## config.mk

```make
export PLATFORM = ihp-sg13g2
export DESIGN_NAME = pulse_cut_ctrl
export DESIGN_NICKNAME = d
export VERILOG_FILES = /design/src/rtl/pulse_cut_ctrl.sv
export SDC_FILE = /design/constraint.sdc
export NUM_CORES = 1
export LEC_CHECK = 0
export BUFFER_PORTS_ARGS = -buffer_cell sg13g2_buf_1
export CAP_MARGIN = 20
export CORE_ASPECT_RATIO = 1.25
export CORE_MARGIN = 22
export CORE_UTILIZATION = 47
export DETAILED_ROUTE_END_ITERATION = 8
export GPL_ROUTABILITY_DRIVEN = 0
export PLACE_DENSITY = 0.74
export SLEW_MARGIN = 20
export SYNTH_ARGS = -nofsm -noshare
export SYNTH_HDL_FRONTEND = slang
export SYNTH_SLANG_ARGS = --single-unit
```

## constraint.sdc

```tcl
create_clock -name clk -period 3.8 [get_ports clk]
set_clock_uncertainty 0.1 [all_clocks]
set_input_delay 0.76 -clock clk [delete_from_list [all_inputs] [get_ports clk]]
set_output_delay 0.76 -clock clk [all_outputs]
set_load 0.05 [all_outputs]
```

## src/rtl/pulse_cut_ctrl.sv

```systemverilog
// Arming / cut / lockout sequencer for the pulse-match detector.
// Owns the detector reset and config, fires a timed cut on flag_cut.
module pulse_cut_ctrl #(
   parameter int unsigned THRESHOLD_DEF = 25,
   parameter int unsigned ERRO_RATE_DEF = 10,
   parameter int unsigned SETTLE        = 4,
   parameter int unsigned CUT_HOLD      = 8,
   parameter int unsigned LOCKOUT       = 16,
   parameter int unsigned ARM_TIMEOUT   = 1000
) (
   input  logic        clk,
   input  logic        rst_n,
   input  logic        arm,
   input  logic        disarm,
   input  logic        auto_rearm,
   input  logic        cfg_valid,
   output logic        cfg_ready,
   input  logic [11:0] cfg_threshold,
   input  logic [4:0]  cfg_erro_rate,
   input  logic        flag_cut,
   input  logic [15:0] energy_pulse_width,
   output logic        det_rst,
   output logic [11:0] threshold_out,
   output logic [4:0]  erro_rate_out,
   output logic        cut_out,
   output logic        busy,
   output logic [2:0]  state_out,
   output logic [7:0]  cut_count,
   output logic [15:0] last_width,
   output logic        timeout_flag
);

   typedef enum logic [2:0] {
      S_IDLE     = 3'd0,
      S_ARMING   = 3'd1,
      S_ARMED    = 3'd2,
      S_CUT      = 3'd3,
      S_COOLDOWN = 3'd4
   } state_e;

   localparam logic [15:0] SETTLE_LAST  = 16'(SETTLE - 1);
   localparam logic [15:0] CUT_LAST     = 16'(CUT_HOLD - 1);
   localparam logic [15:0] LOCKOUT_LAST = 16'(LOCKOUT - 1);
   localparam logic [15:0] TIMEOUT_LAST = 16'(ARM_TIMEOUT - 1);
   localparam logic        TIMEOUT_EN   = (ARM_TIMEOUT != 0);

   state_e      state_q;
   logic [15:0] timer_q;
   logic [11:0] thr_q;
   logic [4:0]  rate_q;
   logic [7:0]  cnt_q;
   logic [15:0] width_q;
   logic        tflag_q;

   always_ff @(posedge clk or negedge rst_n) begin
      if (!rst_n) begin
         state_q <= S_IDLE;
         timer_q <= '0;
         thr_q   <= 12'(THRESHOLD_DEF);
         rate_q  <= 5'(ERRO_RATE_DEF);
         cnt_q   <= '0;
         width_q <= '0;
         tflag_q <= 1'b0;
      end else begin
         // Config is only accepted while the detector is parked in IDLE.
         if (cfg_valid && state_q == S_IDLE) begin
            thr_q  <= cfg_threshold;
            rate_q <= cfg_erro_rate;
         end
         case (state_q)
            S_IDLE: begin
               if (arm) begin
                  state_q <= S_ARMING;
                  timer_q <= '0;
                  tflag_q <= 1'b0;
               end
            end
            S_ARMING: begin
               if (disarm) begin
                  state_q <= S_IDLE;
               end else if (timer_q == SETTLE_LAST) begin
                  state_q <= S_ARMED;
                  timer_q <= '0;
               end else begin
                  timer_q <= timer_q + 16'd1;
               end
            end
            S_ARMED: begin
               if (disarm) begin
                  state_q <= S_IDLE;
               end else if (flag_cut) begin
                  state_q <= S_CUT;
                  timer_q <= '0;
                  width_q <= energy_pulse_width;
                  if (cnt_q != 8'hFF) cnt_q <= cnt_q + 8'd1;
               end else if (TIMEOUT_EN && timer_q == TIMEOUT_LAST) begin
                  state_q <= S_IDLE;
                  tflag_q <= 1'b1;
               end else begin
                  timer_q <= timer_q + 16'd1;
               end
            end
            S_CUT: begin
               // A started cut always runs to completion.
               if (timer_q == CUT_LAST) begin
                  state_q <= S_COOLDOWN;
                  timer_q <= '0;
               end else begin
                  timer_q <= timer_q + 16'd1;
               end
            end
            S_COOLDOWN: begin
               if (disarm) begin
                  state_q <= S_IDLE;
               end else if (timer_q == LOCKOUT_LAST) begin
                  state_q <= auto_rearm ? S_ARMING : S_IDLE;
                  timer_q <= '0;
               end else begin
                  timer_q <= timer_q + 16'd1;
               end
            end
            default: state_q <= S_IDLE;
         endcase
      end
   end

   assign cfg_ready     = (state_q == S_IDLE);
   assign busy          = (state_q != S_IDLE);
   assign det_rst       = (state_q != S_ARMED);
   assign cut_out       = (state_q == S_CUT);
   assign state_out     = state_q;
   assign threshold_out = thr_q;
   assign erro_rate_out = rate_q;
   assign cut_count     = cnt_q;
   assign last_width    = width_q;
   assign timeout_flag  = tflag_q;

endmodule

```

**Yosys cells after proc, flatten, opt, wreduce, memory -nomap -nowiden**

Cells that the tools add are included.

- Add/sub/neg operators: 2
- Eq/ne operators: 21
- Mux-type cells: 26
- Bitwise gates (word level): 1
- Reduce and logical (&&, ||, !) cells: 10

Operators by type and width:

| operator | count |
|---|---|
| $mux 16 | 9 |
| $pmux 16 s5 | 1 |
| $mux 3 | 9 |
| $add 16x1->16 const B | 1 |
| $eq 16x10->1 const B | 1 |
| $eq 16x2->1 const B | 1 |
| $eq 16x3->1 const B | 1 |
| $eq 16x4->1 const B | 1 |
| $pmux 3 s5 | 1 |
| $ne 2x2->1 const B | 6 |
| $reduce_and 5->1 | 2 |
| $ne 3x3->1 const B | 3 |
| $add 8x1->8 const B | 1 |
| $ne 8x8->1 const B | 1 |
| $eq 3x2->1 const B | 2 |
| $reduce_and 6->1 | 1 |
| $mux 1 | 5 |
| $reduce_bool 5->1 | 1 |
| $ne 4x4->1 const B | 1 |
| $reduce_and 4->1 | 1 |
| $eq 3x1->1 const B | 1 |
| $eq 3x3->1 const B | 1 |
| $logic_not 3->1 | 1 |
| $ne 3x2->1 const B | 1 |
| other kinds (7) | 7 |

- Register bits after elaboration: 61
- Bits of input ports: 40
- Output and inout bits: 49
- Logic and storage cells: 67

**Logic depth before layout (Yosys ltp)**

Gate-level depths: netlist (run 1).

- Depth in word-level cells: 5
- Mapped depth: 8
- Depth with buffers taken out: 6

**Worst setup path before layout (run 1)**

Ideal clock, no wire load.

- Path type: register to output
- Start: register state_q[2], in the netlist state_out[2]
- End: output busy
- Arrival time: 1519 ps
- Data required time: 2940 ps
- Slack: 1421 ps
- Cell stages (with the launch flop): 4
- Buffers on the path: 1
- Cells stage by stage: dfrbpq_1 > buf_1 > nor3_1 > inv_1

- Cells in the longest elaborated chain, start to end: 1

Ends and longest elaborated chain:

| item | line | source |
|---|---|---|
| start: declaration | 47 | `state_e state_q;` |
| start signal: assignment | 116 | `state_q <= auto_rearm ? S_ARMING : S_IDLE;` |
| $reduce_bool 3->1 | 128 | `assign busy = (state_q != S_IDLE);` |
| end: declaration | 26 | `output logic busy,` |

Every way passes these cells.

**Final worst setup path (run 1)**

- Start: register state_q[1], in the netlist state_out[1]
- End: output busy

The elaborated chain is that of the path after synthesis.

==> results.cfg, run 1 <==
[status]
outcome = complete, but fails checks
violations = fanout limit

[final_layout]
antenna_cells = 0
fin_area_sq_um = 6270
area_delta_synth_final_pct = 21.8
layout-drive-gt1-share_pct = 5.21
final_nets = 423
final_cell_mix = buf_1, dfrbpq_1, mux2_1, nand2_1, o21ai_1
final_common_cell = buf_1

[yosys]
syn-num-nets = 303
synth_area_per_cell_sq_um = 19.6
netlist_area_sq_um = 5140
yosysSeqAreaShare_pct = 58.1
ys_ff_latch = 61
synth.area.mux_share_pct = 10.2
yosysWarningCount = 1
synth_compound_area_share_pct = 7.97
synthSimpleGateAreaFrac_pct = 17.4
synthCells = 263
synth_flop_cell = dfrbpq_1
synth.distinct_cells = 27
synth_xor_area_share_pct = 3.11
synth_comb_area_leader = simple AND/OR/NAND/NOR gates

[clock_tree]
htreeDepth = 4
numCtsBuffers = 17
cts_resized = 0
clock_sinks = 61
cts_tree = done
clk_latency_ns = 0.33
cts_buffer_depth = 2
postCtsSetupBuffers = 0
clk_pin_slew_ns = 0.03
cts_root_buf = buf_4
ctsHoldBuffers = 0

[global_route]
grt_pass1_wl_mm = 16.1
antenna_found_initial = 0
grt_pass1_vias = 2379
gr-total-overflow = 0
grt_usage_pct = 6.57
grt_max_degree = 17

[detailed_routing]
drt_first_iter_violations = 119
vias = 2385
routed_wl_mm = 10.2
wl_metal4_microns = 154
routedWlPerCell_microns = 26.5
ant_nets = 0
metal3_wirelength_mm = 4.76
drt-metal2-wl_mm = 5.24
drcViolationCount = 0
viasPerCell = 6.21
drt_pass1_iterations = 4

[critical_path]
critPathMaxFanout = 8
cp.required_ns = 2.94
crit_path_end_kind = output port
r2r_cells = 9
critical_path.most_common_cell = buf_1
cp_num_buf_inv = 3
crit_chain = buf_1, nor3_1, inv_1, buf_1
cp-start-kind = flop
critical_path_class = flop to output port
cp_slowest_cell = nor3_1
critPathMaxStageDelay_ns = 0.27
arrival_ns = 1.25
r2r-start = state_out[2]$_DFFE_PN0P_
r2r_setup_slack_ns = 1.86
worst-path-stages = 4
cp_top_family = buffers and inverters
worstReg2RegEnd = timer_q[10]$_DFFE_PN0P_

[timing]
setup_viol = 0
rsz0062_at_grt = no
finalHoldViolations = 0
fin_crit_ns = 2.11
fmax_ghz = 0.473
slew_viol_final = 0
hold_ws_ns = 0.187
tightestPinTransition_ns = 0.325
slew_headroom_pct = 87.0
period_share_pct = 55.7
fin_setup_tns_ns = 0
drv_fanout = 1

[floorplan]
core_sq_um = 10600
die_area_sq_um = 22100
die_x_microns = 138
io_pins = 89
nWellTaps = 0
die_y_microns = 161
rows = 30
initial_utilization_pct = 48.7

[flow_run]
maxCapViolCount = 0

[power_and_ir_drop]
power_switching_mw = 0.774
pwr-share-seq_pct = 49.0
p_per_area_nw_per_um2 = 389
ir_drop_mv = 2.34
pwr-share-clk_pct = 20.3
leakage_nw = 307
switching_share_pct = 31.7
comb_power_share_pct = 30.6
intPower_mw = 1.66

[worst_hold_path]
hold_path_startpoint = timeout_flag$_DFFE_PN0P_
min_path_type = flop to flop
hold_end = timeout_flag$_DFFE_PN0P_
min_path_cells = 2

[placement]
hpwl_mm = 8.03
io_buffers = 88
place_area_sq_um = 5860
-- registers in the layout, summed over array words and instances (netlist names) --
register       flops
timeout_flag       1
state_out          3
timer_q           16
threshold_out     12
erro_rate_out      5
last_width        16
cut_count          8
-- per-stage QoR --
step | worst slack, ns | power [mW] | instances | utilization (%)
after CTS | 1.66 | 2.45 | 384 | 59.3
after global placement | 1.65 | 1.94 | 364 | 55.5
after detailed placement | 1.56 | 1.95 | 364 | 55.5
after global routing | 1.56 | 2.54 | 384 | 59.3
final | 1.69 | 2.44 | 384 | 59.3
after floorplan | 1.42 | 1.76 | 263 | -
-- power groups by stage --
stage | sequential (mW) | combinational, mW | clock, mW
detailed placement | 1.20 | 0.751 | 0
floorplan | 1.43 | 0.330 | 0
global route | 1.21 | 0.806 | 0.531
finish | 1.19 | 0.747 | 0.495
CTS | 1.20 | 0.756 | 0.502
global placement | 1.20 | 0.747 | 0
-- worst max path at each step --
stage | endpoint | slack [ns] | from
global route | busy | 1.56 | state_out[2]$_DFFE_PN0P_
finish | busy | 1.69 | state_out[1]$_DFFE_PN0P_
global placement | timer_q[10]$_DFFE_PN0P_ | 1.65 | disarm
detailed placement | timer_q[10]$_DFFE_PN0P_ | 1.56 | disarm
CTS | busy | 1.66 | state_out[2]$_DFFE_PN0P_
floorplan | busy | 1.42 | state_out[2]$_DFFE_PN0P_
-- cells by family after synthesis --
| family | Yosys count |
|---|---|
| flops | 61 |
| buf+inv | 23 |
| compound gates | 43 |
| xor+xnor | 11 |
| simple gates | 96 |
| mux | 29 |
-- synth_stat cells, types with 4 or more instances --
| master | n | area [sq um] |
|---|---|---|
| nor2_1 | 14 | 102 |
| a21oi_1 | 16 | 145 |
| xnor2_1 | 4 | 58.1 |
| nand4_1 | 6 | 65.3 |
| o21ai_1 | 21 | 191 |
| buf_1 | 7 | 50.8 |
| mux2_1 | 29 | 526 |
| xor2_1 | 7 | 102 |
| dfrbpq_1 | 61 | 2990 |
| nand3_1 | 11 | 99.8 |
| nand2_1 | 21 | 152 |
| or4_1 | 4 | 58.1 |
| nand2b_1 | 4 | 36.3 |
| nor2b_1 | 8 | 72.6 |
| inv_1 | 13 | 70.8 |
| nor4_1 | 4 | 43.5 |
| or3_1 | 7 | 88.9 |
| nor3_1 | 6 | 54.4 |
-- worst register-to-register path: stages, from the launching register on --
cell	delay, ns
dfrbpq_1	0.22
buf_1	0.16
buf_1	0.15
nor2b_1	0.15
nand2_1	0.09
o21ai_1	0.13
nand3_1	0.36
buf_1	0.21
or3_1	0.16
a21oi_1	0.07
-- layout make-up --
type                    instances  area, sq um
fillers                       540         4290
flip-flops and latches         61         2990
multi-input cells             179         1990
repair buffers                111          809
clock buffers                  17          392
inverters                      13         70.8
clock inverters                 3         16.3
-- routing by layer --
metal   part of all wire [%]  track usage (%)
Metal4                   1.5                0
Metal2                    51             16.2
Metal3                    47             10.7
Metal5                  0.14                0
No activity file was read; power rests on OpenSTA's default activity.
==> run 2, diff against run 1 <==
- PLACE_DENSITY: 0.74 -> 0.77
- clock period: 3.8 -> 1.7 ns (I/O delays scaled with it)
==> results.cfg, run 2 (synthesis results as in run 1) <==
[status]
outcome = complete, but fails checks
violations = fanout limit

[critical_path]
crit_path_end_kind = output port
r2r-start = state_out[0]$_DFFE_PN0P_
arrival_ns = 1.14
startpoint = state_out[2]$_DFFE_PN0P_
cp-start-kind = flop
critPathMaxFanout = 8
r2r_cells = 7
critical_path_class = flop to output port
cp.required_ns = 1.26

[power_and_ir_drop]
comb_power_share_pct = 30.9
intPower_mw = 3.75
power_switching_mw = 1.78
leakage_nw = 301
pwr-share-seq_pct = 48.9
p_total_mw = 5.53
p_per_area_nw_per_um2 = 862
switching_share_pct = 32.3
ir_drop_mv = 6.82
pwr-share-clk_pct = 20.2

[detailed_routing]
drcViolationCount = 0
vias = 2434
drt_pass1_iterations = 4
viasPerCell = 6.10
ant_nets = 0
drt_first_iter_violations = 135
routedWlPerCell_microns = 27.7
routed_wl_mm = 11.0

[timing]
slew_viol_final = 0
rsz0062_at_grt = no
slew_headroom_pct = 85.6
fin_setup_tns_ns = 0
setup_viol = 0
fmax_ghz = 0.632
tightestPinTransition_ns = 0.361
drv_fanout = 1
period_share_pct = 93.0
finalHoldViolations = 0
fin_crit_ns = 1.58

[worst_hold_path]
hold_path_startpoint = cfg_threshold[3]
min_path_type = input pin to flop
min_path_cells = 2

[clock_tree]
cts_root_buf = buf_4
htreeDepth = 4
cts_tree = done
cts_buffer_depth = 2
numCtsBuffers = 17
ctsHoldBuffers = 0
clk_latency_ns = 0.33
clock_sinks = 61
clk_pin_slew_ns = 0.03

[final_layout]
final_nets = 438
layout-drive-gt1-share_pct = 6.52
antenna_cells = 0
final_core_util_pct = 60.7
final_cell_mix = buf_1, dfrbpq_1, mux2_1, nand2_1, o21ai_1
final_common_cell = buf_1
area_delta_synth_final_pct = 24.7
final_cells = 399

[placement]
hpwl_mm = 8.66
io_buffers = 88
placedCellCount = 375

[floorplan]
io_pins = 89
rows = 30
nWellTaps = 0
die_y_microns = 161
die_area_sq_um = 22100
die_x_microns = 138
core_sq_um = 10600
initial_utilization_pct = 48.7

[global_route]
gr-total-overflow = 0
grt_usage_pct = 7.01
antenna_found_initial = 0
grt_pass1_vias = 2485
grt_max_degree = 17
grt_pass1_wl_mm = 17.0

[flow_run]
maxCapViolCount = 0
-- run 2: worst max-delay path: stages (launching register included) --
cell,delay [ns]
dfrbpq_2,0.22
buf_4,0.11
buf_1,0.09
nor2b_1,0.10
nand2_1,0.09
inv_1,0.09
buf_8,0.11
-- run 2: layout make-up --
class / instances / area (sq um)
inverter: 13 / 70.8
clock buffer: 17 / 392
clock inverter: 3 / 16.3
fill: 520 / 4150
timing repair buffer: 126 / 943
sequential: 61 / 2990
multi-input combinational: 179 / 2000
-- run 2: worst paths after layout --
kind / to / slack (ns)
max in group asynchronous: last_width[11]$_DFFE_PN0P_ / 0.89
min reg2reg: threshold_out[3]$_DFFE_PN1P_ / 0.19
max reg2reg: timer_q[7]$_DFFE_PN0P_ / 0.14
max: cut_out / 0.12
min in group asynchronous: last_width[13]$_DFFE_PN0P_ / 0.35
min: threshold_out[3]$_DFFE_PN1P_ / 0.07
-- run 2: routing by layer --
layer / wire, microns / global-route usage [%] / vias to the layer above / part of all wire [%]
Metal1: - / - / 1246 / -
Metal2: 5950 / 18.4 / 1121 / 54
Metal3: 4750 / 10.5 / 65 / 43
Metal4: 322 / 0.169 / 2 / 2.9
Metal5: 25 / 0 / - / 0.23
-- run 2: what timing repair did --
item | CTS | global route
setup buffers | 0 | 4
pin swaps | 0 | 1
resized for setup | 1 | 6
endpoints found under the setup margin | 1 | 7
-- run 2: stage by stage --
| step | cell area, sq um | setup WS (ns) | hold slack, ns |
|---|---|---|---|
| 5_1_grt | 6410 | 0.0101 | 0.0530 |
| 2_1_floorplan | 5150 | 0.0729 | 0.163 |
| 3_3_place_gp | 5950 | 0.0881 | 0.176 |
| 6_report | 6410 | 0.118 | 0.0683 |
| 4_1_cts | 6360 | 0.00577 | 0.0583 |
| 3_5_place_dp | 5950 | 0.0473 | 0.181 |
-- run 2: power groups by stage --
| stage | Clock, mW | Combinational [mW] | Sequential (mW) |
|---|---|---|---|
| 3_3_place_gp | 0 | 1.67 | 2.70 |
| 5_1_grt | 1.19 | 1.82 | 2.73 |
| 6_report | 1.11 | 1.71 | 2.70 |
| 3_5_place_dp | 0 | 1.69 | 2.71 |
| 4_1_cts | 1.13 | 1.71 | 2.70 |
| 2_1_floorplan | 0 | 0.743 | 3.20 |
